===== src/rtl/p_instruction.sv =====
// p_instruction: decoded-instruction types, flag indices and condition evaluation
package p_instruction;
    typedef enum logic [2:0] {
        KIND_ALU     = 3'd0,
        KIND_LOAD    = 3'd1,
        KIND_STORE   = 3'd2,
        KIND_BRANCH  = 3'd3,
        KIND_INVALID = 3'd7
    } e_kind;

    typedef enum logic [2:0] {
        COND_AL, COND_EQ, COND_NE, COND_GT, COND_GE, COND_LT, COND_LE, COND_NV
    } e_cond;

    typedef struct packed {
        e_kind       kind;
        e_cond       cond;
        logic [4:0]  rd;
        logic [4:0]  rs;
        logic [4:0]  rq;
        logic [15:0] imm;
    } s_decoded;

    localparam int FLAG_N = 3;
    localparam int FLAG_Z = 2;
    localparam int FLAG_C = 1;
    localparam int FLAG_V = 0;

    function automatic logic cond_eval(input e_cond c, input logic [3:0] f);
        logic lt;
        lt = f[FLAG_N] ^ f[FLAG_V];
        cond_eval = c == COND_AL ? 1'b1 :
                    c == COND_EQ ? f[FLAG_Z] :
                    c == COND_NE ? !f[FLAG_Z] :
                    c == COND_GT ? !f[FLAG_Z] && !lt :
                    c == COND_GE ? !lt :
                    c == COND_LT ? lt :
                    c == COND_LE ? f[FLAG_Z] || lt : 1'b0;
    endfunction
endpackage


===== src/rtl/issue_scoreboard.sv =====
// issue_scoreboard: register/flags busy tracking with same-cycle writeback bypass
module issue_scoreboard (
    input  logic       clk,
    input  logic       rst_n,
    input  logic       set_valid,
    input  logic [4:0] set_rd,
    input  logic       set_flags,
    input  logic       wb_valid,
    input  logic [4:0] wb_rd,
    input  logic       wb_flags,
    input  logic [4:0] rd,
    input  logic [4:0] rs,
    input  logic [4:0] rq,
    input  logic       need_flags,
    output logic       hazard
);
    logic [31:0] busy, eff, set_mask;
    logic        flags_busy, flags_eff;

    assign eff       = busy & ~(wb_valid ? 32'd1 << wb_rd : 32'd0);
    assign flags_eff = flags_busy & ~wb_flags;
    // r0 is never marked, so eff[0] is always clear and needs no explicit guard
    assign set_mask  = set_valid ? (32'd1 << set_rd) & ~32'd1 : 32'd0;
    assign hazard    = eff[rd] || eff[rs] || eff[rq] || (need_flags && flags_eff);

    always_ff @(posedge clk or negedge rst_n) begin
        if (!rst_n) begin
            busy       <= '0;
            flags_busy <= 1'b0;
        end else begin
            busy       <= eff | set_mask;
            flags_busy <= flags_eff | set_flags;
        end
    end
endmodule


===== src/rtl/issue_stage.sv =====
// issue_stage: hazard-checked, condition-filtered single-entry issue register
module issue_stage
    import p_instruction::*;
(
    input  logic       clk,
    input  logic       rst_n,
    input  logic       in_valid,
    output logic       in_ready,
    input  s_decoded   in_decoded,
    input  logic       in_sets_flags,
    input  logic [3:0] flags,
    input  logic       wb_valid,
    input  logic [4:0] wb_rd,
    input  logic       wb_flags,
    input  logic       flush,
    output logic       out_valid,
    input  logic       out_ready,
    output s_decoded   out_decoded,
    output logic       illegal,
    output logic [15:0] stall_cnt
);
    logic hazard, accept, invalid, issue;

    assign invalid  = in_decoded.kind == KIND_INVALID;
    assign in_ready = !hazard && (!out_valid || out_ready) && !flush;
    assign accept   = in_valid && in_ready;
    assign issue    = accept && !invalid && cond_eval(in_decoded.cond, flags);

    issue_scoreboard u_sb (
        .clk       (clk),
        .rst_n     (rst_n),
        .set_valid (issue),
        .set_rd    (in_decoded.rd),
        .set_flags (issue && in_sets_flags),
        .wb_valid  (wb_valid),
        .wb_rd     (wb_rd),
        .wb_flags  (wb_flags),
        .rd        (in_decoded.rd),
        .rs        (in_decoded.rs),
        .rq        (in_decoded.rq),
        .need_flags(in_decoded.cond != COND_AL),
        .hazard    (hazard)
    );

    always_ff @(posedge clk or negedge rst_n) begin
        if (!rst_n) begin
            out_valid   <= 1'b0;
            out_decoded <= '0;
            illegal     <= 1'b0;
            stall_cnt   <= '0;
        end else begin
            illegal   <= accept && invalid;
            stall_cnt <= in_valid && hazard && stall_cnt != 16'hFFFF ? stall_cnt + 16'd1 : stall_cnt;
            out_valid <= flush ? 1'b0 : issue ? 1'b1 : out_ready ? 1'b0 : out_valid;
            if (issue)
                out_decoded <= in_decoded;
        end
    end
endmodule


===== config.mk =====
export PLATFORM = ihp-sg13g2
export DESIGN_NAME = issue_stage
export DESIGN_NICKNAME = d
export VERILOG_FILES = /design/src/rtl/p_instruction.sv /design/src/rtl/issue_scoreboard.sv /design/src/rtl/issue_stage.sv
export SDC_FILE = /design/constraint.sdc
export NUM_CORES = 1
export LEC_CHECK = 0
export ABC_AREA = 1
export BUFFER_PORTS_ARGS = -buffer_cell sg13g2_buf_1
export CORE_MARGIN = 20
export CORE_UTILIZATION = 51
export CTS_BUF_LIST = sg13g2_buf_8
export DETAILED_ROUTE_END_ITERATION = 7
export GPL_TIMING_DRIVEN = 0
export MAX_ROUTING_LAYER = Metal4
export PLACE_DENSITY = 0.76
export SLEW_MARGIN = 15
export SYNTH_ARGS = -nofsm -noshare
export SYNTH_HDL_FRONTEND = slang
export SYNTH_SLANG_ARGS = --single-unit

===== constraint.sdc =====
create_clock -name clk -period 5.4 [get_ports clk]
set_input_delay 0.54 -clock clk [delete_from_list [all_inputs] [get_ports clk]]
set_output_delay 0.54 -clock clk [all_outputs]
set_load 0.005 [all_outputs]

# After elaboration in Yosys (flattened, before gate mapping)
# Index checks and enable logic that the tools add are counted.
dict set report totals {
  regBits 88
  input_bits 54
  out_inout_bits 56
  word_cells 75
}
dict set report classes {
  n_addsub 1
  n_lt_le_gt_ge 3
  n_eq_ne 8
  shifts 2
  mux 18
  bitwise 7
  n_reduce_logical 25
}
# op count
set ops {}
lappend ops {{32-bit 2-to-1 mux} 2}
lappend ops {{1-bit by 5-bit << shifter with 32-bit output, first input constant} 2}
lappend ops {{32-bit AND} 1}
lappend ops {{32-bit inverter} 1}
lappend ops {{32-bit OR} 1}
lappend ops {{5-bit by 6-bit < comparator with 1-bit output, second input constant} 3}
lappend ops {{16-bit by 1-bit adder with 16-bit output, second input constant} 1}
lappend ops {{16-bit inequality test, second input constant} 1}
lappend ops {{1-bit binary-select mux with 5-bit select} 3}
lappend ops {{1-bit 2-to-1 mux} 13}
lappend ops {{3-bit == test, second input constant} 4}
lappend ops {{1-bit logical AND} 11}
lappend ops {{3-bit by 2-bit == test with 1-bit output, second input constant} 2}
lappend ops {{1-bit zero test} 6}
lappend ops {{3-bit nonzero test} 2}
lappend ops {{1-bit logical OR} 5}
lappend ops {{3-bit by 1-bit == test with 1-bit output, second input constant} 1}
lappend ops {{3-bit zero test} 1}
lappend ops {{1-bit AND} 1}
lappend ops {{1-bit inverter} 1}
lappend ops {{1-bit OR} 1}
lappend ops {{1-bit bitwise XOR} 1}

# Logic depth before layout (Yosys ltp)
# Gate-level depths: netlist of run 1.
dict set report depth {
  word_depth 17
  ltp_mapped 24
  depth_no_buf 23
}

# Modules after synthesis
# From an unflattened synthesis of run 1, not the netlist that was laid out.
dict set report unflattened {
  hier_cells 655
  area_unflattened_um2 9429.4
}
# mod instances cells_each area_each_um2 seq_area_each_um2
set by_module_without_submodules {}
lappend by_module_without_submodules {issue_scoreboard 1 428 4920.7 1616.6}
lappend by_module_without_submodules {issue_stage 1 227 4508.8 2694.4}

# Least setup slack after synthesis of run 1
# OpenSTA, ideal clock, no wires.
dict set report synth_path {
  kind {input port to flip-flop}
  from {input wb_valid}
  to {register out_decoded[0] in the netlist's numbering}
  setup_time_ps 118
  arrival_ps 2045
  required_ps 5282
  setup_slack_ps 3237
  cell_stages 19
  path_buffers 5
  cell_sequence {nor2b_2 > buf_8 > buf_16 > nand3_1 > nand2_2 > nor2_1 > nor3_2 > nand2_1 > nor2b_1 > nor2_2 > nor2_2 > nor2_2 > nand2_2 > nor3_2 > nand3_1 > buf_4 > buf_8 > buf_4 > mux2_1}
}
dict set report synth_between {
  elab_chain_len 14
  elab_cells_between_ends 18
  classes_between {mux: 7; bitwise: 2; reduce/logical: 9}
}
# item line_no
set synth_rtl {}
lappend synth_rtl {{from (decl)} issue_stage.sv:12} ;# input logic wb_valid,
lappend synth_rtl {{32-bit 2-to-1 mux (*)} issue_scoreboard.sv:20} ;# assign eff = busy & ~(wb_valid ? 32'd1 << wb_rd : 32'd0);
lappend synth_rtl {{32-bit inverter (*)} issue_scoreboard.sv:20}
lappend synth_rtl {{32-bit AND (*)} issue_scoreboard.sv:20}
lappend synth_rtl {{1-bit binary-select mux with 5-bit select} issue_scoreboard.sv:24} ;# assign hazard = eff[rd] || eff[rs] || eff[rq] || (need_flags && flags_eff);
lappend synth_rtl {{1-bit 2-to-1 mux (not written as such)} issue_scoreboard.sv:24}
lappend synth_rtl {{1-bit logical OR} issue_scoreboard.sv:24}
lappend synth_rtl {{1-bit logical OR (*) (2 in series)} issue_scoreboard.sv:24}
lappend synth_rtl {{1-bit zero test (*)} issue_stage.sv:25} ;# assign in_ready = !hazard && (!out_valid || out_ready) && !flush;
lappend synth_rtl {{1-bit logical AND (*) (2 in series)} issue_stage.sv:25}
lappend synth_rtl {{via in_ready} issue_stage.sv:8} ;# output logic in_ready,
lappend synth_rtl {{1-bit logical AND (*)} issue_stage.sv:26} ;# assign accept = in_valid && in_ready;
lappend synth_rtl {{1-bit logical AND (*) (2 in series)} issue_stage.sv:27} ;# assign issue = accept && !invalid && cond_eval(in_decoded.cond, flags);
lappend synth_rtl {{to (signal assigned)} issue_stage.sv:56} ;# out_decoded <= in_decoded;
lappend synth_rtl {{to (decl)} issue_stage.sv:18} ;# output s_decoded out_decoded,
# Mark *: on every way through the listed nets, which the timed path passes. The rest lies on a longest branch. The select of a mux whose other input is x is not followed.
# A chain may end at the register's enable or synchronous reset.

# Worst setup path after layout of run 1
dict set report layout_path {
  from {input wb_rd[3]}
  to {register out_decoded[11] in the netlist's numbering}
}
dict set report layout_between {
  elab_chain_len 15
  elab_cells_between_ends 19
  classes_between {shift: 1; mux: 7; bitwise: 2; reduce/logical: 9}
}
# item line_no
set layout_rtl {}
lappend layout_rtl {{from (decl)} issue_stage.sv:13} ;# input logic [4:0] wb_rd,
lappend layout_rtl {{1-bit by 5-bit << shifter with 32-bit output (*)} issue_scoreboard.sv:20}
lappend layout_rtl {{32-bit 2-to-1 mux (*)} issue_scoreboard.sv:20}
lappend layout_rtl {{32-bit inverter (*)} issue_scoreboard.sv:20}
lappend layout_rtl {{32-bit AND (*)} issue_scoreboard.sv:20}
lappend layout_rtl {{1-bit binary-select mux with 5-bit select} issue_scoreboard.sv:24}
lappend layout_rtl {{1-bit 2-to-1 mux (not written as such)} issue_scoreboard.sv:24}
lappend layout_rtl {{1-bit logical OR} issue_scoreboard.sv:24}
lappend layout_rtl {{1-bit logical OR (*) (2 in series)} issue_scoreboard.sv:24}
lappend layout_rtl {{1-bit zero test (*)} issue_stage.sv:25}
lappend layout_rtl {{1-bit logical AND (*) (2 in series)} issue_stage.sv:25}
lappend layout_rtl {{1-bit logical AND (*)} issue_stage.sv:26}
lappend layout_rtl {{1-bit logical AND (*) (2 in series)} issue_stage.sv:27}
# Mark *: on every way between the ends. The rest lies on a longest branch, timed or not. The select of a mux whose other input is x is not followed.

==> results.md, run 1 <==
- The dominant cell type by count on the critical path is buf_1.
- Counting every sink on the clock net gives 88.
- For this run, the number of Yosys warnings is 1.
- The critical path in this run is classified as input port to flip-flop.
- The simple logic cell fraction of the synthesized area is 0.3507.
- The worst hold-check path type is flip-flop to flip-flop.
- The root buffer cell chosen for the clock tree is buf_8.
- The congestion estimate from routability-driven global placement came to 0.6486.
- The antenna diode count is 0.
- The synthesized instance count is 641.
- The count of final hold-check violations is 0.
- Entering global routing, the biggest net connects 17 pins.
- The detailed placement HPWL is 19260 microns.
- Setup repair after global routing left no endpoint under its margin.
- The core region is 17910 sq um.
- Buffers added to address setup during post-CTS repair amount to 0.
- The most frequent cell after synthesis is nand3_1.
- The count of cell types in the netlist is 28.
- The leakage power figure is 488.8 nW.
- The worst pin sits at a relative slew slack of 0.8553.
- Input and output buffers added on the ports amount to 100.
- The max-fanout violation count is 1.
- The commonest cells after synthesis are nand3_1 (163), nand2_1 (128), dfrbpq_1 (88).
- Of the total synthesized cell area, the portion taken by XOR and XNOR cells is 0.02312.
- The total nets after synthesis is 695.
- Of all nets on the critical path, the largest fanout is 8.
- The die span in y is 175.9 microns.
- The final worst-path cycle share is 0.5490.
- The number of well taps is 0.
- In this run, post-CTS repair resized a total of 0 instances.
- The average via count per standard cell is 6.559.
- The total overflow reported by the global router is 0.
- The library cell with the largest summed area after synthesis is dfrbpq_1.
- The worst setup path is captured at a flip-flop.
- The number of antenna violations at the first check in global routing was 0.
- The endpoint arrival time on the critical path is 3070 ps.
- The cell area after technology mapping is 9417 sq um.
- Row generation in the floorplan step produced 35 rows.
- The post-CTS clock slew at the launch and capture registers of the worst setup and hold paths is 30 ps.
- The number of global-route vias before repair is 5237.
- The first routing iteration left 489 violations.
- The number of hold buffers added after CTS was 0.
- The achievable clock frequency is 0.3373 GHz.
- The growth of design area from synthesis to finish is 15.66%.
- The actual transition at the worst max-transition pin is 362.8 ps.
- Of the post-synthesis cell area, the dominant cell type holds 0.4578.
- Power spread over the standard cell area amounts to 167.9 nW/um^2.
- The per-cell routed wire length is 30.13 microns.
- The detailed-routing iteration count for the pre-antenna-repair pass is 6.
- The worst stage delay on the critical path is 240 ps.
- The flow ran to the end, but the final reports show violations.
- On the final layout, the worst clock skew is 4.379 ps.
- In the detailed route, the total length drawn on Metal4 is 2562 microns.
- The final reports fail on fanout limit.
- The CTS tree is built.
- Once layout is complete, the utilization of the core stands at 0.6082.
- By area the synthesized netlist is led by dfrbpq_1 (46%), nand3_1 (16%), nand2_1 (9.9%).
- The wire length of the first global-routing pass is 36600 microns.
- The number of H-tree levels is 4.
- The number of buffers on the longest clock path is 2.
- The total CTS buffers is 17.
- The time the final worst path needs with I/O delays and setup is 2965 ps.
- In the global route stage, overall resource usage came out at 0.1467.
- The average cell area after synthesis is 14.69 sq um.
- Traced cell by cell, the critical path runs through buf_1 > inv_2 > buf_4 > buf_1 > nand3_1 > nand3_1 > o21ai_1 > o21ai_1 > nand3b_1 > a21oi_1 > nand2_1 > nor3_2 > nand3_1 > buf_4 > buf_8 > buf_1 > buf_4 > buf_1 > mux2_1.
- For this configuration, the core starts out at a cell density of 0.5258.
- After detailed routing, the number of remaining DRC violations is 0.
- The largest individual stage delay along the critical path comes from the cell nand3_1.
- The combinational family with the most area after synthesis is simple AND/OR/NAND/NOR gates.
- Setup violations remaining at the end of the flow were counted as 0.
- Wire segments on Metal3 add up to 10080 microns in the final route.
- The synthesis-stage register bit count is 88.
- The floorplan die width is 175.9 microns.
- The tool flagged a number of max-cap violations equal to 0.
- The startpoint type of the worst setup path is an input port.
- The post-route setup TNS is 0 ps.
- The peak ir drop on the vdd network is 0.002470 V.
- The sequential share of the synthesized area is 0.4578.
- The non-filler instance count after layout is 808.
- The number of top-level design ports is 110.
- The max-slew violation total from the final report is 0.
- The multiplexer share of the synthesized area is 0.04046.
- The die outline area is 30930 sq um.
- The source-to-sink clock delay at the later pin of the worst-skew pair is 230 ps.
- The cell count after placement is 782.
- The post-detailed-route count of antenna-violating nets is 0.
- The complex-gate fraction of the synthesized area was 0.04817.
- Summed over all layers, the routed wires come to 24350 microns.
- The endpoint required time on the critical path is 5510 ps.
- The most instantiated flip-flop cell in the synthesis netlist is dfrbpq_1.
- The ratio of cells with drive above 1 in the final layout is 0.1040.
- The final route contains 5300 vias.
- The net count of the finished layout is 856.
- After detailed routing, the wire length on Metal2 is 11710 microns.
- The overall power consumption is 0.001829 W.
[critical path, delay by kind of cell]
kind            cells  cell delay [ps]
buf+inv             9             1200
simple gates        6              820
compound gates      3              340
mux                 1              170
[sequential cells by signal, summed over array words and instances, names as in the netlist]
signal	flops
u_sb.flags_busy	1
out_decoded	37
out_valid	1
illegal	1
stall_cnt	16
u_sb.busy	32
[power breakdown]
group / switching (W) / internal, W / total (W)
Clock: 0.000178 / 0.000234 / 0.000412
Sequential: 0.0000510 / 0.00107 / 0.00112
Combinational: 0.000162 / 0.000133 / 0.000295
[metrics by stage]
step                cell area [sq um]  setup slack (ps)  hold slack (ps)
finish                          10890              2435            284.6
global route                    10890              2266            309.2
CTS                             10880              2544            290.0
detailed placement              10440              2306            280.4
global placement                10140              2585            275.1
floorplan                        9417              3237            269.4
[area by class of cell]
class                      count  area (sq um)
timing repair buffer         142          1031
buffer                        30         455.4
inverter                      52         295.7
clock buffer                  17         401.0
sequential                    88          4311
clock inverter                 8         43.55
multi-input combinational    471          4355
fill                         977          7016
[logic make-up after synthesis]
logic type / Yosys count
buf+inv: 82
simple gates: 386
compound gates: 49
xor+xnor: 15
flops: 88
mux: 21
[metal layers]
layer / part of all wire / GRT usage
Metal4: 0.11 / 0.01672
Metal3: 0.41 / 0.1550
Metal5: 0 / -
Metal2: 0.48 / 0.2657
[final timing paths]
path	endpoint	slack, ps	depth (start not counted)	from
min in group asynchronous	stall_cnt[15]$_DFFE_PN0P_	800	3	rst_n
min	out_decoded[23]$_DFFE_PN0P_	280	2	out_decoded[23]$_DFFE_PN0P_
max reg2reg	stall_cnt[14]$_DFFE_PN0P_	3260	25	stall_cnt[0]$_DFFE_PN0P_
max	out_decoded[11]$_DFFE_PN0P_	2440	19	wb_rd[3]
max in group asynchronous	out_decoded[16]$_DFFE_PN0P_	3870	6	rst_n
min reg2reg	out_decoded[23]$_DFFE_PN0P_	280	2	out_decoded[23]$_DFFE_PN0P_
[layout by cell type (no fill, tap or decap), types with 2 or more instances in the layout]
cell type / count
buf_4: 6
nor2b_1: 2
nor2b_2: 4
nand2b_1: 5
nor2_1: 46
and2_1: 3
inv_2: 4
buf_1: 147
dfrbpq_1: 88
xnor2_1: 15
nor2_2: 12
a21oi_1: 15
inv_1: 55
nand2_1: 128
buf_16: 2
o21ai_1: 32
buf_2: 11
nand3_1: 163
nand2_2: 13
buf_8: 23
mux2_1: 21
nor3_2: 7
No activity file was read; power rests on OpenSTA's default activity.
==> inputs of run 2 (changes only) <==
--- a/config.mk
+++ b/config.mk
@@ -13,7 +13,7 @@
 export DETAILED_ROUTE_END_ITERATION = 7
 export GPL_TIMING_DRIVEN = 0
 export MAX_ROUTING_LAYER = Metal4
-export PLACE_DENSITY = 0.76
+export PLACE_DENSITY = 0.79
 export SLEW_MARGIN = 15
 export SYNTH_ARGS = -nofsm -noshare
 export SYNTH_HDL_FRONTEND = slang
==> constraint.sdc (replaced) <==
create_clock -name clk -period 2.6 [get_ports clk]
set_input_delay 0.26 -clock clk [delete_from_list [all_inputs] [get_ports clk]]
set_output_delay 0.26 -clock clk [all_outputs]
set_load 0.005 [all_outputs]
==> results.md, run 2 (synthesized netlist as in run 1, its figures left out) <==
- The beginning of the worst hold path is flush (was out_decoded[23]$_DFFE_PN0P_).
- The site row count came to 35 (unchanged).
- The Metal3 layer wire length in the routed design was 10220 microns (was 10080 microns).
- The number of I/O port buffers is 100 (unchanged).
- Top Registers: out_decoded (37), u_sb.busy (32), stall_cnt (16) (unchanged).
- The worst hold-check path type is input port to flip-flop (was flip-flop to flip-flop).
- The detailed-routing iteration count for the pre-antenna-repair pass is 5 (was 6).
- The maximum number of pins on one net before global-route repair is 17 (unchanged).
- The number of H-tree levels was 4 (unchanged).
- The total setup violations reported at the end of the flow is 0 (unchanged).
- The class of the most critical setup path was input port to flip-flop (unchanged).
- The final weighted congestion of routability-driven global placement is 0.6966 (was 0.6486).
- The number of sinks driven by the clock tree was 88 (unchanged).
- The source-to-sink clock delay at the later pin of the worst-skew pair was 230 ps (about the same).
- The number of buffers on the longest clock path is 2 (unchanged).
- The overall fraction of global-route tracks in use was 0.1468 (was 0.1467).
- The endpoint required time on the critical path came to 2710 ps (was 5510 ps).
- The number of DRC markers after the initial detailed-route iteration was 402 (was 489).
- The ratio of cells with drive above 1 in the final layout is 0.1115 (was 0.1040).
- The floorplan die width is 175.9 microns (unchanged).
- The kind of end point of the critical path is a flip-flop (unchanged).
- The number of global-route vias before repair is 5122 (was 5237).
- The Metal2 layer wirelength in the final routing is 11890 microns (was 11710 microns).
- The total overflow reported by the global router came to 0 (unchanged).
- The total length of routed Metal4 wires was 2270 microns (was 2562 microns).
- Failing checks: fanout limit (unchanged).
- The max-slew violation total from the final report is 0 (unchanged).
- The number of well taps is 0 (unchanged).
- The endpoint arrival time on the critical path is 2590 ps (was 3070 ps).
- The peak ir drop on the vdd network is 0.003162 V (was 0.002470 V).
- The starting density of the core is 0.5258 (unchanged).
- The final worst-path cycle share is 0.9554.
- The antenna diode count came to 0 (unchanged).
- The top fanout value on the critical path came to 8 (unchanged).
- The final core utilization is 0.6084 (was 0.6082).
- The total CTS buffers came to 17 (unchanged).
- The most flop-heavy register is out_decoded (unchanged).
- The remaining routing DRC violations came to 0 (unchanged).
- The final worst hold slack is 200.0 ps (was 284.6 ps).
- The hold path depth is 2 (unchanged).
- The post-detailed-route count of antenna-violating nets was 0 (unchanged).
- The average via count per standard cell came to 6.566 (was 6.559).
- The CTS tree is built (unchanged).
- The detailed placement HPWL came to 19470 microns (was 19260 microns).
- The end of the worst register-to-register path is stall_cnt[14]$_DFFE_PN0P_ (unchanged).
- The per-cell routed wire length was 30.21 microns (was 30.13 microns).
- The number of top-level design ports was 110 (unchanged).
- The number of nets in the finished design is 855 (was 856).
- The final routed wirelength across all metal layers came to 24380 microns (was 24350 microns).
- The cell count of the worst reg-to-reg path is 25 (unchanged).
- Top library cells by usage in the layout, fill and taps aside: nand3_1 (163), buf_1 (140), nand2_1 (128), dfrbpq_1 (88), inv_1 (55) (was nand3_1 (163), buf_1 (147), nand2_1 (128), dfrbpq_1 (88), inv_1 (55)).
- The clock root buffer is buf_8 (unchanged).
- The time the final worst path needs with I/O delays and setup is 2484 ps.
- The leading cell type in the layout, fill and taps excluded is nand3_1 (unchanged).
- The achievable clock frequency is 0.4026 GHz.
- The reg-to-reg setup timing slack is 460 ps (was 3260 ps).
- The growth of design area from synthesis to finish is 15.70% (was 15.66%).
- The launch instance of the worst register-to-register path is stall_cnt[0]$_DFFE_PN0P_ (unchanged).
- The max capacitance violation total is 0 (unchanged).
- The flip-flop count of the largest register after layout is 37 (unchanged).
- The max-fanout violation count is 1 (unchanged).
- The headroom to the max-slew limit is 0.8467 (was 0.8553).
- Status: finished, violations left (unchanged).
- The number of antenna violations at the first check in global routing was 0 (unchanged).
- The maximum clock skew at final layout is 5.950 ps (was 4.379 ps).
- The power density relative to cell area is 348.4 nW/um^2 (was 167.9 nW/um^2).
- The post-CTS clock slew at the launch and capture registers of the worst setup and hold paths is 30 ps (about the same).
- The actual transition at the worst max-transition pin is 384.4 ps (was 362.8 ps).
- The die span in y is 175.9 microns (unchanged).
- The startpoint type of the worst setup path is an input port (unchanged).
- The wire length of the first global-routing pass is 36770 microns (was 36600 microns).
- The end point of the worst hold path is out_valid$_DFFE_PN0P_ (was out_decoded[23]$_DFFE_PN0P_).
- The leakage power figure is 493.9 nW (was 488.8 nW).
- The routed via count is 5299 (was 5300).
- The die outline area is 30930 sq um (unchanged).
- The core box area is 17910 sq um (unchanged).
- The number of hold buffers added after cts was 0 (unchanged).
- The count of final hold-check violations is 0 (unchanged).
run 2: changes by cell type in the layout (fill, tap and decap cells not counted):
cell   delta
buf_1     -7
buf_2     +6
run 2: power by group:
part           switching, W  internal [W]  total [W]
clock network      0.000359      0.000485   0.000845
logic              0.000340      0.000276   0.000616
registers          0.000109       0.00223    0.00233
run 2: worst max path at each step:
stage	to	slack, ps	cells past startpoint	startpoint
floorplan	out_decoded[0]$_DFFE_PN0P_	720	19	wb_valid
global placement	u_sb.busy[6]$_DFF_PN0_	80	1	rst_n
detailed placement	out_decoded[1]$_DFFE_PN0P_	-230	23	wb_valid
CTS	out_decoded[1]$_DFFE_PN0P_	50	23	wb_valid
global route	out_decoded[1]$_DFFE_PN0P_	-6	20	wb_rd[4]
finish	out_decoded[1]$_DFFE_PN0P_	120	21	wb_rd[4]
run 2: what timing repair did:
item | 4_1_cts | 5_1_grt
setup buffers | 0 | 3
gates resized for setup | 1 | 5
hold endpoints to repair | 0 | 0
cloned | 0 | 0
endpoints found under the setup margin | 4 | 39
pin swaps | 0 | 3
run 2: through the flow:
stage	power [W]	setup WS (ps)	std cells	setup TNS (ps)	cell area [sq um]
2_1_floorplan	0.002644	717.4	641	0	9417
3_3_place_gp	0.002928	83.29	741	0	10140
5_1_grt	0.003942	-5.961	807	-9.655	10900
4_1_cts	0.003809	54.28	804	0	10860
3_5_place_dp	0.002965	-234.7	779	-4869	10420
6_report	0.003795	115.8	807	0	10900
run 2: cell type report:
cell class                 count  area [sq um]
timing repair buffer         141          1034
sequential                    88          4311
inverter                      52         295.7
buffer                        30         455.4
fill                         964          7013
clock inverter                 8         43.55
multi-input combinational    471          4355
clock buffer                  17         401.0
run 2: metal layers:
layer,part of all wire,track usage
Metal5,0,-
Metal4,0.093,0.008655
Metal3,0.42,0.1576
Metal2,0.49,0.2708
run 2: worst max-delay path: stages:
cell and delay (ps):
buf_1 70, nand2_1 90, inv_4 70, buf_8 90, buf_1 170, nand3_1 170
nand2_1 110, nor2_1 50, nor2_1 70, a21oi_1 60, nand3b_1 130, a21oi_1 120
nand2_1 130, nor3_2 140, nand3_1 110, buf_4 110, buf_8 80, buf_2 130
buf_4 110, buf_2 140, mux2_1 170
==> inputs of run 3 (changes only) <==
--- a/config.mk
+++ b/config.mk
@@ -5,7 +5,6 @@
 export SDC_FILE = /design/constraint.sdc
 export NUM_CORES = 1
 export LEC_CHECK = 0
-export ABC_AREA = 1
 export BUFFER_PORTS_ARGS = -buffer_cell sg13g2_buf_1
 export CORE_MARGIN = 20
 export CORE_UTILIZATION = 51
==> results.md, run 3 <==
- Status: finished, violations left (unchanged).
- Failing checks: fanout limit (unchanged).
- The count of cell types in the netlist came to 33 (was 28).
- The class of the most critical setup path is input port to output port (was input port to flip-flop).
- The synthesized instance count was 621 (was 641).
- The number of DRC markers after the initial detailed-route iteration is 413 (was 402).
- The peak ir drop on the vdd network is 0.008878 V (was 0.003162 V).
- The filler cell count in the final layout is 997 (was 964).
- The maximum number of pins on one net before global-route repair is 17 (unchanged).
- The ratio of cells with drive above 1 in the final layout is 0.09729 (was 0.1115).
- The starting density of the core is 0.5223 (was 0.5258).
- The most instantiated flip-flop cell in the synthesis netlist was dfrbpq_1 (unchanged).
- The CTS tree is built (unchanged).
- The cell area after technology mapping came to 9825 sq um (was 9417 sq um).
- The final instance area is 11620 sq um (was 10900 sq um).
- The number of sinks driven by the clock tree is 88 (unchanged).
- The worst-path cell with the longest stage delay is nor4_2 (was buf_1).
- The total placed instance area is 10940 sq um (was 10420 sq um).
- The area share of the leading cell type in the synthesized netlist is 0.4388 (was 0.4578).
- The post-detailed-route count of antenna-violating nets is 0 (unchanged).
- The startpoint type of the worst setup path is an input port (unchanged).
- The overall power consumption is 0.004033 W (was 0.003795 W).
- Top Registers: out_decoded (37), u_sb.busy (32), stall_cnt (16) (unchanged).
- Ordered cell list for the critical path: buf_1 > buf_8 > buf_4 > and2_1 > buf_4 > buf_8 > nand3_1 > a221oi_1 > a221oi_1 > nand4_1 > nand4_1 > nor4_2 > buf_8 > buf_8 > buf_8 > buf_8 > and2_1 > buf_2 (was buf_1 > nand2_1 > inv_4 > buf_8 > buf_1 > nand3_1 > nand2_1 > nor2_1 > nor2_1 > a21oi_1 > nand3b_1 > a21oi_1 > nand2_1 > nor3_2 > nand3_1 > buf_4 > buf_8 > buf_2 > buf_4 > buf_2 > mux2_1).
- The endpoint required time on the critical path is 2340 ps (was 2710 ps).
- The per-cell routed wire length is 32.41 microns (was 30.21 microns).
- The total overflow reported by the global router is 0 (unchanged).
- The average cell area after synthesis is 15.82 sq um (was 14.69 sq um).
- The overall fraction of global-route tracks in use is 0.1535 (was 0.1468).
- The number of well taps is 0 (unchanged).
- Top library cells by usage in the layout, fill and taps aside: buf_1 (160), dfrbpq_1 (88), nand2_1 (73), nand3_1 (71), o21ai_1 (49) (was nand3_1 (163), buf_1 (140), nand2_1 (128), dfrbpq_1 (88), inv_1 (55)).
- The number of H-tree levels is 4 (unchanged).
- The achievable clock frequency was 0.3915 GHz (was 0.4026 GHz).
- The die outline area is 31970 sq um (was 30930 sq um).
- The power density relative to cell area was 347.1 nW/um^2 (was 348.4 nW/um^2).
- The number of nets in the finished design came to 860 (was 855).
- The maximum clock skew at final layout is 8.835 ps (was 5.950 ps).
- The headroom to the max-slew limit was 0.8174 (was 0.8467).
- The number of antenna violations at the first check in global routing was 0 (unchanged).
- The endpoint arrival time on the critical path is 2290 ps (was 2590 ps).
- The library cell with the largest summed area after synthesis is dfrbpq_1 (unchanged).
- The number of buffers on the longest clock path is 2 (unchanged).
- The time the final worst path needs with I/O delays and setup was 2554 ps (was 2484 ps).
- The antenna diode count is 0 (unchanged).
- The detailed placement HPWL is 21090 microns (was 19470 microns).
- The kind of end point of the critical path is an output port (was flip-flop).
- The number of hold buffers added after cts is 0 (unchanged).
- The flip-flop count of the largest register after layout was 37 (unchanged).
- The average via count per standard cell is 7.103 (was 6.566).
- The detailed-routing iteration count for the pre-antenna-repair pass is 5 (unchanged).
- The leakage power figure is 514.8 nW (was 493.9 nW).
- The count of final hold-check violations is 0 (unchanged).
- The max-fanout violation count is 1 (unchanged).
- The core box area came to 18810 sq um (was 17910 sq um).
- The wire length of the first global-routing pass is 39530 microns (was 36770 microns).
- The die span in y is 178.8 microns (was 175.9 microns).
- Setup repair after global routing left no endpoint under its margin.
- The top fanout value on the critical path is 8 (unchanged).
- The most frequent cell after synthesis was dfrbpq_1 (was nand3_1).
- The dominant cell type by count on the critical path was buf_8 (was nand2_1).
- The synthesis-stage register bit count was 88 (unchanged).
- The final weighted congestion of routability-driven global placement was 0.6749 (was 0.6966).
- The final routed wirelength across all metal layers was 26320 microns (was 24380 microns).
- The worst stage delay on the critical path is 210 ps (was 170 ps).
- The total CTS buffers was 17 (unchanged).
- The growth of design area from synthesis to finish is 18.26% (was 15.70%).
- The number of top-level design ports is 110 (unchanged).
- The post-CTS clock slew at the launch and capture registers of the worst setup and hold paths is 30 ps (about the same).
- The number of I/O port buffers is 96 (was 100).
- The leading cell type in the layout, fill and taps excluded is buf_1 (was nand3_1).
- The floorplan die width is 178.8 microns (was 175.9 microns).
- The number of global-route vias before repair came to 5653 (was 5122).
- The total setup violations reported at the end of the flow is 0 (unchanged).
- The max capacitance violation total is 0 (unchanged).
- The routed via count was 5768 (was 5299).
- The final worst-path cycle share was 0.9824 (was 0.9554).
- The remaining routing DRC violations was 0 (unchanged).
- The clock root buffer is buf_8 (unchanged).
- The sequential share of the synthesized area came to 0.4388 (was 0.4578).
- The number of warnings reported in the yosys synthesis log was 1 (unchanged).
- The max-slew violation total from the final report is 0 (unchanged).
- The source-to-sink clock delay at the later pin of the worst-skew pair is 230 ps (about the same).
- Commonest cells post-synth: dfrbpq_1 (88), nand2_1 (74), nand3_1 (71) (was nand3_1 (163), nand2_1 (128), dfrbpq_1 (88)).
- Main area contributors after synthesis: dfrbpq_1 (44%), mux2_1 (7.9%), nand3_1 (6.6%) (was dfrbpq_1 (46%), nand3_1 (16%), nand2_1 (9.9%)).
- The site row count is 36 (was 35).
- The actual transition at the worst max-transition pin is 457.8 ps (was 384.4 ps).
- The most flop-heavy register is out_decoded (unchanged).
- The total nets after synthesis was 675 (was 695).
- The worst hold-check path type is input port to flip-flop (unchanged).
==> run 3: cell count changes after synthesis, sizes merged, moves of 11 or more <==
cell / previous run / this run
nor3: 8 / 20
buf: 30 / 49
nand4: 1 / 23
nand2: 141 / 75
nor2: 58 / 20
mux2: 21 / 43
nor4: 0 / 15
o21ai: 32 / 49
nand3: 163 / 71
xor2: 0 / 11
a22oi: 0 / 16
and2: 3 / 23
inv: 52 / 23
nor2b: 6 / 25
==> run 3: final timing paths <==
kind,startpoint,endpoint,slack (ps),cells after the start
max in group asynchronous,rst_n,out_decoded[29]$_DFFE_PN0P_,1550,5
worst max-delay path,wb_rd[1],in_ready,50,18
worst min register to register,stall_cnt[4]$_DFFE_PN0P_,stall_cnt[4]$_DFFE_PN0P_,300,1
worst max register to register,u_sb.busy[17]$_DFF_PN0_,u_sb.busy[27]$_DFF_PN0_,500,16
min in group asynchronous,rst_n,u_sb.busy[27]$_DFF_PN0_,520,3
worst min-delay path,wb_flags,u_sb.flags_busy$_DFF_PN0_,190,2
==> run 3: cells by family after synthesis <==
group,after synthesis,share of synthesized area
simple gates,297,0.2720
compound gates,105,0.1067
flops,88,0.4388
buf+inv,72,0.07941
mux,43,0.07941
xor+xnor,16,0.02364
==> run 3: metal layers <==
metal   routed length [microns]  track usage
Metal2                    11940       0.2776
Metal3                    11520       0.1687
Metal4                     2856     0.009602
Metal5                        0            -
==> run 3: report_power, final <==
part / switching (W) / internal, W
Combinational: 0.000376 / 0.000381
Clock: 0.000349 / 0.000485
Sequential: 0.000137 / 0.00230
==> run 3: area by class of cell <==
| cell class | instances | area [sq um] | area share |
|---|---|---|---|
| plain buffers | 48 | 662.3 | 0.05700 |
| repair buffers | 167 | 1339 | 0.1152 |
| inverters | 23 | 125.2 | 0.01077 |
| multi-input cells | 461 | 4737 | 0.4077 |
| clock inverters | 8 | 43.55 | 0.003748 |
| clock buffers | 17 | 401.0 | 0.03451 |
| flip-flops and latches | 88 | 4311 | 0.3710 |
==> run 3: stage by stage <==
step | setup slack, ps | instances | TNS [ps] | hold slack, ps | util
after global placement | 28.08 | 717 | 0 | 277.8 | 0.5593
after floorplan | 694.7 | 621 | 0 | 272.0 | -
final | 45.83 | 812 | 0 | 188.3 | 0.6177
after global routing | 4.394 | 812 | 0 | 188.0 | 0.6177
after CTS | 4.925 | 810 | 0 | 183.9 | 0.6125
after detailed placement | -774.0 | 774 | -33840 | 282.8 | 0.5813
==> run 3: worst max-delay path: cells and delay by family <==
kind,cells,cell delay [ps]
compound gates,2,290
simple gates,6,840
buf+inv,10,890
==> run 3: timing repair <==
item                       in CTS  in global routing
resized for setup              16                 20
setup buffers                  11                  3
setup endpoints to repair      68                 33
pin swaps                      12                  8
